`src/rtl/mem_stage_if.sv`:
```
// EX -> MEM stage bundle: ID/EX control bits and EX datapath results.
interface mem_stage_if;
  logic        ex_valid;
  logic        ex_regwrite;
  logic        ex_mem2reg;
  logic        ex_memread;
  logic        ex_memwrite;
  logic        ex_iszerobranch;
  logic        ex_isunconbranch;
  logic [31:0] ex_alu_result;
  logic        ex_alu_zero;
  logic [31:0] ex_store_data;
  logic [31:0] ex_jump_pc;
  logic [4:0]  ex_write_reg;

  modport master (
    output ex_valid, ex_regwrite, ex_mem2reg, ex_memread, ex_memwrite,
           ex_iszerobranch, ex_isunconbranch, ex_alu_result, ex_alu_zero,
           ex_store_data, ex_jump_pc, ex_write_reg
  );

  modport slave (
    input  ex_valid, ex_regwrite, ex_mem2reg, ex_memread, ex_memwrite,
           ex_iszerobranch, ex_isunconbranch, ex_alu_result, ex_alu_zero,
           ex_store_data, ex_jump_pc, ex_write_reg
  );
endinterface

```
`src/rtl/mem_stage.sv`:
```
// Pipeline MEM stage: EX/MEM register, word-addressed data memory, MEM/WB register.
// Optional alignment checking is enabled with `define MEM_ALIGN_CHECK_EN.
module mem_stage #(
  parameter int unsigned DEPTH = 64,
  parameter int unsigned AW    = 6
) (
  input  logic        clk,
  input  logic        nreset,
  mem_stage_if.slave  ex,
  output logic        pcsrc,
  output logic [31:0] jump_pc,
  output logic        exmem_regwrite,
  output logic [4:0]  exmem_write_reg,
  output logic [31:0] exmem_alu_result,
  output logic        memwb_regwrite,
  output logic [4:0]  memwb_write_reg,
  output logic [31:0] write_reg_data,
  output logic        misalign_err
);

  localparam int unsigned DW = 32;
  localparam int unsigned RW = 5;
  localparam logic [RW-1:0] XZR = RW'(31);

  // EX/MEM register
  logic          em_regwrite, em_mem2reg, em_memread, em_memwrite;
  logic          em_iszerobranch, em_isunconbranch, em_alu_zero;
  logic [DW-1:0] em_alu_result, em_store_data, em_jump_pc;
  logic [RW-1:0] em_write_reg;

  // MEM/WB register
  logic          wb_regwrite, wb_mem2reg;
  logic [RW-1:0] wb_write_reg;
  logic [DW-1:0] wb_alu_result, wb_load_data;

  logic [DW-1:0] mem [DEPTH];
  logic [AW-1:0] idx_c;
  logic          misalign_c;
  logic          mem_we_c;

  assign idx_c = em_alu_result[AW+1:2];

`ifdef MEM_ALIGN_CHECK_EN
  logic misalign_q;

  assign misalign_c = (em_memread | em_memwrite) & (em_alu_result[1:0] != 2'b00);

  // Sticky until reset so software can poll after the fact.
  always_ff @(posedge clk or negedge nreset) begin
    if (!nreset)         misalign_q <= 1'b0;
    else if (misalign_c) misalign_q <= 1'b1;
  end

  assign misalign_err = misalign_q;
`else
  assign misalign_c   = 1'b0;
  assign misalign_err = 1'b0;
`endif

  // Gating on nreset drops a store that is in flight when reset asserts.
  assign mem_we_c = em_memwrite & ~misalign_c & nreset;

  always_ff @(posedge clk) begin
    if (mem_we_c) mem[idx_c] <= em_store_data;
  end

  always_ff @(posedge clk or negedge nreset) begin
    if (!nreset) begin
      em_regwrite      <= 1'b0;
      em_mem2reg       <= 1'b0;
      em_memread       <= 1'b0;
      em_memwrite      <= 1'b0;
      em_iszerobranch  <= 1'b0;
      em_isunconbranch <= 1'b0;
      em_alu_zero      <= 1'b0;
      em_alu_result    <= '0;
      em_store_data    <= '0;
      em_jump_pc       <= '0;
      em_write_reg     <= '0;
    end else begin
      // Bubble: an invalid slot carries its data but never its control bits.
      em_regwrite      <= ex.ex_valid & ex.ex_regwrite;
      em_mem2reg       <= ex.ex_valid & ex.ex_mem2reg;
      em_memread       <= ex.ex_valid & ex.ex_memread;
      em_memwrite      <= ex.ex_valid & ex.ex_memwrite;
      em_iszerobranch  <= ex.ex_valid & ex.ex_iszerobranch;
      em_isunconbranch <= ex.ex_valid & ex.ex_isunconbranch;
      em_alu_zero      <= ex.ex_alu_zero;
      em_alu_result    <= ex.ex_alu_result;
      em_store_data    <= ex.ex_store_data;
      em_jump_pc       <= ex.ex_jump_pc;
      em_write_reg     <= ex.ex_write_reg;
    end
  end

  // Memory read samples the pre-write word, giving read-before-write on a combined op.
  always_ff @(posedge clk or negedge nreset) begin
    if (!nreset) begin
      wb_regwrite   <= 1'b0;
      wb_mem2reg    <= 1'b0;
      wb_write_reg  <= '0;
      wb_alu_result <= '0;
      wb_load_data  <= '0;
    end else begin
      wb_regwrite   <= em_regwrite & (em_write_reg != XZR);
      wb_mem2reg    <= em_mem2reg;
      wb_write_reg  <= em_write_reg;
      wb_alu_result <= em_alu_result;
      if (em_memread) wb_load_data <= misalign_c ? '0 : mem[idx_c];
    end
  end

  assign pcsrc            = em_isunconbranch | (em_iszerobranch & em_alu_zero);
  assign jump_pc          = em_jump_pc;
  assign exmem_regwrite   = em_regwrite;
  assign exmem_write_reg  = em_write_reg;
  assign exmem_alu_result = em_alu_result;
  assign memwb_regwrite   = wb_regwrite;
  assign memwb_write_reg  = wb_write_reg;
  assign write_reg_data   = wb_mem2reg ? wb_load_data : wb_alu_result;

endmodule
```
`src/flat_wrapper.sv`:
```
// flat-port wrapper written by rule: the top's interface ports become plain ports
module mem_stage_flat 
#(
  parameter int unsigned DEPTH = 64,
  parameter int unsigned AW    = 6
)
  (clk, nreset, pcsrc, jump_pc, exmem_regwrite, exmem_write_reg, exmem_alu_result, memwb_regwrite, memwb_write_reg, write_reg_data, misalign_err, ex_ex_valid, ex_ex_regwrite, ex_ex_mem2reg, ex_ex_memread, ex_ex_memwrite, ex_ex_iszerobranch, ex_ex_isunconbranch, ex_ex_alu_result, ex_ex_alu_zero, ex_ex_store_data, ex_ex_jump_pc, ex_ex_write_reg);
  mem_stage_if ex_i ();
  input  logic clk;
  input  logic nreset;
  output logic pcsrc;
  output logic [31:0] jump_pc;
  output logic exmem_regwrite;
  output logic [4:0] exmem_write_reg;
  output logic [31:0] exmem_alu_result;
  output logic memwb_regwrite;
  output logic [4:0] memwb_write_reg;
  output logic [31:0] write_reg_data;
  output logic misalign_err;
  input wire logic [$bits(ex_i.ex_valid)-1:0] ex_ex_valid;
  input wire logic [$bits(ex_i.ex_regwrite)-1:0] ex_ex_regwrite;
  input wire logic [$bits(ex_i.ex_mem2reg)-1:0] ex_ex_mem2reg;
  input wire logic [$bits(ex_i.ex_memread)-1:0] ex_ex_memread;
  input wire logic [$bits(ex_i.ex_memwrite)-1:0] ex_ex_memwrite;
  input wire logic [$bits(ex_i.ex_iszerobranch)-1:0] ex_ex_iszerobranch;
  input wire logic [$bits(ex_i.ex_isunconbranch)-1:0] ex_ex_isunconbranch;
  input wire logic [$bits(ex_i.ex_alu_result)-1:0] ex_ex_alu_result;
  input wire logic [$bits(ex_i.ex_alu_zero)-1:0] ex_ex_alu_zero;
  input wire logic [$bits(ex_i.ex_store_data)-1:0] ex_ex_store_data;
  input wire logic [$bits(ex_i.ex_jump_pc)-1:0] ex_ex_jump_pc;
  input wire logic [$bits(ex_i.ex_write_reg)-1:0] ex_ex_write_reg;
  assign ex_i.ex_valid = ex_ex_valid;
  assign ex_i.ex_regwrite = ex_ex_regwrite;
  assign ex_i.ex_mem2reg = ex_ex_mem2reg;
  assign ex_i.ex_memread = ex_ex_memread;
  assign ex_i.ex_memwrite = ex_ex_memwrite;
  assign ex_i.ex_iszerobranch = ex_ex_iszerobranch;
  assign ex_i.ex_isunconbranch = ex_ex_isunconbranch;
  assign ex_i.ex_alu_result = ex_ex_alu_result;
  assign ex_i.ex_alu_zero = ex_ex_alu_zero;
  assign ex_i.ex_store_data = ex_ex_store_data;
  assign ex_i.ex_jump_pc = ex_ex_jump_pc;
  assign ex_i.ex_write_reg = ex_ex_write_reg;
  mem_stage #(.DEPTH(DEPTH), .AW(AW)) u_core (.clk(clk), .nreset(nreset), .ex(ex_i), .pcsrc(pcsrc), .jump_pc(jump_pc), .exmem_regwrite(exmem_regwrite), .exmem_write_reg(exmem_write_reg), .exmem_alu_result(exmem_alu_result), .memwb_regwrite(memwb_regwrite), .memwb_write_reg(memwb_write_reg), .write_reg_data(write_reg_data), .misalign_err(misalign_err));
endmodule
```
`config.mk`:
```
export PLATFORM = ihp-sg13g2
export DESIGN_NAME = mem_stage_flat
export DESIGN_NICKNAME = d
export VERILOG_FILES = /design/src/rtl/mem_stage_if.sv /design/src/rtl/mem_stage.sv /design/src/flat_wrapper.sv
export SDC_FILE = /design/constraint.sdc
export NUM_CORES = 2
export LEC_CHECK = 0
export ABC_AREA = 1
export BUFFER_PORTS_ARGS = -buffer_cell sg13g2_buf_2
export CELL_PAD_IN_SITES_DETAIL_PLACEMENT = 1
export CELL_PAD_IN_SITES_GLOBAL_PLACEMENT = 2
export CORE_ASPECT_RATIO = 1.4
export CORE_UTILIZATION = 25
export DETAILED_ROUTE_END_ITERATION = 12
export PLACE_DENSITY = 0.51
export SLEW_MARGIN = 5
export SYNTH_ARGS = -nofsm -noshare
export SYNTH_HDL_FRONTEND = slang
export SYNTH_SLANG_ARGS = --single-unit
```
`constraint.sdc`:
```
create_clock -name clk -period 1.35 [get_ports clk]
set_input_delay 0.135 -clock clk [delete_from_list [all_inputs] [get_ports clk]]
set_output_delay 0.135 -clock clk [all_outputs]
set_load 0.1 [all_outputs]
```
==> run summary <==
After the first detailed-routing iteration, the DRC count stood at 4,424. The share of the cycle needed by the critical path after routing is 131%, and the relative slew slack is 81.2%. The depth of the worst register-to-register path works out to 15.

After detailed routing, the number of remaining DRC violations is 0. Once the floorplan was initialized, standard cells occupied 25.1% of the core. The startpoint identified for the worst hold timing path is u_core.em_mem2reg. Entering global routing, the biggest net connects 17 pins. Counting along the longest clock path gives a buffer depth of 4.

On the final layout, the worst clock skew is 0.0197 ns. Fill cells in the final layout number 54,300. The tools report the total number of yosys warnings as 1. The worst-case setup slack after placement came out at -0.770 ns. The final route contains 90,300 vias.

Leaving out fill and tap cells, the most frequent cell in the layout is sg13g2_nand2_1. The number of input and output port buffers inserted was 219. Wires add up to 666 mm. The highest clock rate was 565 MHz.

Averaged over all synthesized cells, the footprint is 16.8 µm². The final weighted congestion of routability-driven global placement was 0.496. The die width is 786 µm, and the number of max-fanout violations in the final report is 5. The number of antenna violations at the first check in global routing is 21. In this run the cell area measured after placement is 231,000 µm². After technology mapping, the gate count stands at 11,800. For the number of global-route vias before repair, the log shows 96,100. For the worst-skew pair, the clock arrives at the later sink with an insertion delay of 0.53 ns. STA puts the critical path data arrival time at 2.18 ns. With fillers left out, the area of the finished cells amounts to 269,000 µm².

Setup violations remaining at the end of the flow were counted as 2,116. The number of pins exceeding their max-slew limit in the final report is 0, and the number of synthesized register bits is 2,227. Fraction of synthesized cell area taken by the top area cell type: 55.3%. The detail route stage leaves a number of antenna-violating nets equal to 0.

The cell area power density works out to 632 nW/µm². The number of search-and-repair iterations in the first detailed-routing pass is 5, and the peak supply drop is 25.6 mV. For the total overflow reported by the global router, the log shows 0.

Root cell of the clock tree: sg13g2_buf_16. The run finished, with violations left. In this run the vertical extent of the chip is 1.09 mm. Dividing the detail-routed via count by the number of cells gives 5.60. Synthesis instantiated 26 different standard cells from the library. The count of inserted tapcells was 0; the layout overhead on the synthesized area was 36.4%. The data required time at the worst endpoint was 1.76 ns. TritonCTS built the clock tree. The biggest area contributor in the post-synthesis netlist is sg13g2_dfrbpq_1. At the pin with the least slew margin, the transition time is 0.470 ns. Final number of hold-violating endpoints: 0. At the end of the flow, the number of nets in the layout was 16,200. Among all flip-flop cells after synthesis, the most frequent one is sg13g2_dfrbpq_1. Sorting the synthesized cells by area gives the leading types as sg13g2_dfrbpq_1 55%, sg13g2_nand2_1 16%, sg13g2_o21ai_1 11%. The average detailed-routed wire length per instance came out at 41.3 µm. In this run the static leakage power is 33,200 nW. STA classifies the critical path startpoint as a flip-flop. The logs give 348 for the number of buffers created by CTS and 853,000 µm² for the overall die area. In this run the worst path has a maximum fanout of 7. More flip-flops sit in one register than any other, and that register is u_core.mem. The standard cell core area came out at 786,000 µm².

Worst hold endpoint: u_core.wb_mem2reg. The endpoint identified for the worst register-to-register timing path is u_core.wb_load_data[17]. The worst hold path was traced through 0 stages. The critical path endpoint category is a flip-flop. In this run the critical register-to-register path is launched from u_core.exmem_alu_result[3]. The checks that failed: max-fanout violations, negative setup slack.

The worst min-delay path category was flip-flop to flip-flop. For the count of max-cap constraint violations, the log shows 0. After clock tree synthesis, the clock-pin slew on the worst setup and hold paths is 0.03 ns. 221 I/O pins were placed.

The run gives 55.3% as the share of the yosys chip area belonging to registers. Setup repair after global routing could not meet its margin everywhere. The library cells used most frequently in the layout, excluding fill and tap cells, are 3,672 x sg13g2_nand2_1, 2,319 x sg13g2_o21ai_1, 2,217 x sg13g2_dfrbpq_1. The synthesized netlist occupies a cell area of 197,000 µm². Cells fill 34.2% of the core in the end. By startpoint and endpoint, the worst setup path is classified as flip-flop to flip-flop.

The register with the most flip-flops in the layout has 2,048 of them. The final critical-path required period came out at 1.77 ns. The logs give -0.42 ns for the register-to-register path setup slack and 6 for the number of H-tree levels.

The tools report the overall track demand over capacity in global routing as 9.75%. In the final layout, the share of cells above drive strength 1 is 23.2%. The floorplan has 277 rows.

The smallest setup slack after layout is -0.421 ns. The run gives 2,227 as the number of clock sinks seen by CTS. The first global-routing pass estimated 906 mm of wire. The HPWL after detailed placement is 522 mm.
[power by group]
part / internal [mW] / total [mW] / switching (mW)
logic: 4.35 / 10.6 / 6.23
clock network: 41.9 / 64.8 / 22.9
registers: 93.4 / 94.7 / 1.29
total: 140 / 170 / 30.4
[cell families (layout without fill, tap and decap cells)]
kind of cell | after synthesis | in the layout | share of synthesized area, %
buffers and inverters | 1348 | 3659 | 10.5
muxes | 32 | 32 | 0.294
other | 2 | 2056 | 0.00736
and+or+nand+nor | 5742 | 5742 | 22.7
AOI/OAI and AO/OA | 2409 | 2409 | 11.2
DFF | 2227 | 2227 | 55.3
[cell type report]
cell class                 instances  area, µm²  area share [%]
timing repair buffer            2955      55400            20.6
inverter                         313       1750           0.651
antenna                            7       38.1          0.0142
clock buffer                     390      17700            6.57
sequential                      2227     109000            40.6
tie                             2049      14900            5.53
multi-input combinational       8183      70200            26.1
clock inverter                     1       7.26         0.00270
[per-layer routing]
metal   vias up  wire (µm)  track usage (%)
Metal4        8       7500           0.0414
Metal1    46500          -                -
Metal5        -         57                0
Metal3      818     291000             15.6
Metal2    43000     367000             24.0
[cells in the mapped netlist, types with 75 or more instances]
master              n
sg13g2_o21ai_1   2319
sg13g2_dfrbpq_1  2227
sg13g2_nor2_1     389
sg13g2_nand2_1   4299
sg13g2_buf_8      481
sg13g2_inv_1      307
sg13g2_nand3_1    542
sg13g2_nand2_2    298
sg13g2_buf_1      234
sg13g2_nor2_2     140
sg13g2_buf_4      189
sg13g2_buf_2       75
[repair_timing]
item,in CTS,in global routing
gates resized for setup,1084,655
setup buffers,221,129
hold buffers,226,0
pin swaps,199,218
endpoints found under the setup margin,2142,2165
endpoints found under the hold margin,108,0
cloned,0,0
[worst max-delay path: stages (launching register included)]
cell and delay (ns):
sg13g2_dfrbpq_2 0.20, sg13g2_buf_8 0.10, sg13g2_buf_16 0.08, sg13g2_buf_8 0.07, sg13g2_nor3_2 0.17, sg13g2_buf_8 0.19
sg13g2_buf_16 0.11, sg13g2_buf_16 0.07, sg13g2_buf_16 0.07, sg13g2_buf_16 0.07, sg13g2_a22oi_1 0.06, sg13g2_nand3_1 0.07
sg13g2_nand2_2 0.11, sg13g2_nor2b_2 0.14, sg13g2_buf_8 0.09, sg13g2_a21oi_2 0.06
[metrics by stage]
step	instances	TNS [ns]	hold slack (ns)	total power [mW]
after global routing	16100	-811.30	0.0403	174
final	16100	-495.70	0.191	170
after detailed placement	15200	-788.96	0.185	105
after global placement	15200	-734.35	0.186	104
after CTS	16000	-598.63	0.0486	170
after floorplan	13800	-23.37	0.167	99.9
[worst max-delay path by stage]
| stage | startpoint | end | slack, ns |
|---|---|---|---|
| after floorplan | u_core.exmem_alu_result[2] | u_core.wb_load_data[4] | -0.16 |
| after global placement | u_core.exmem_alu_result[4] | u_core.mem[25][0] | -0.71 |
| after detailed placement | u_core.exmem_alu_result[4] | u_core.wb_load_data[13] | -0.77 |
| after CTS | u_core.wb_mem2reg | write_reg_data[14] | -0.53 |
| after global routing | u_core.exmem_alu_result[3] | u_core.wb_load_data[9] | -0.57 |
| final | u_core.exmem_alu_result[3] | u_core.wb_load_data[17] | -0.42 |
Note: power is estimated with default switching activity, not from simulation.
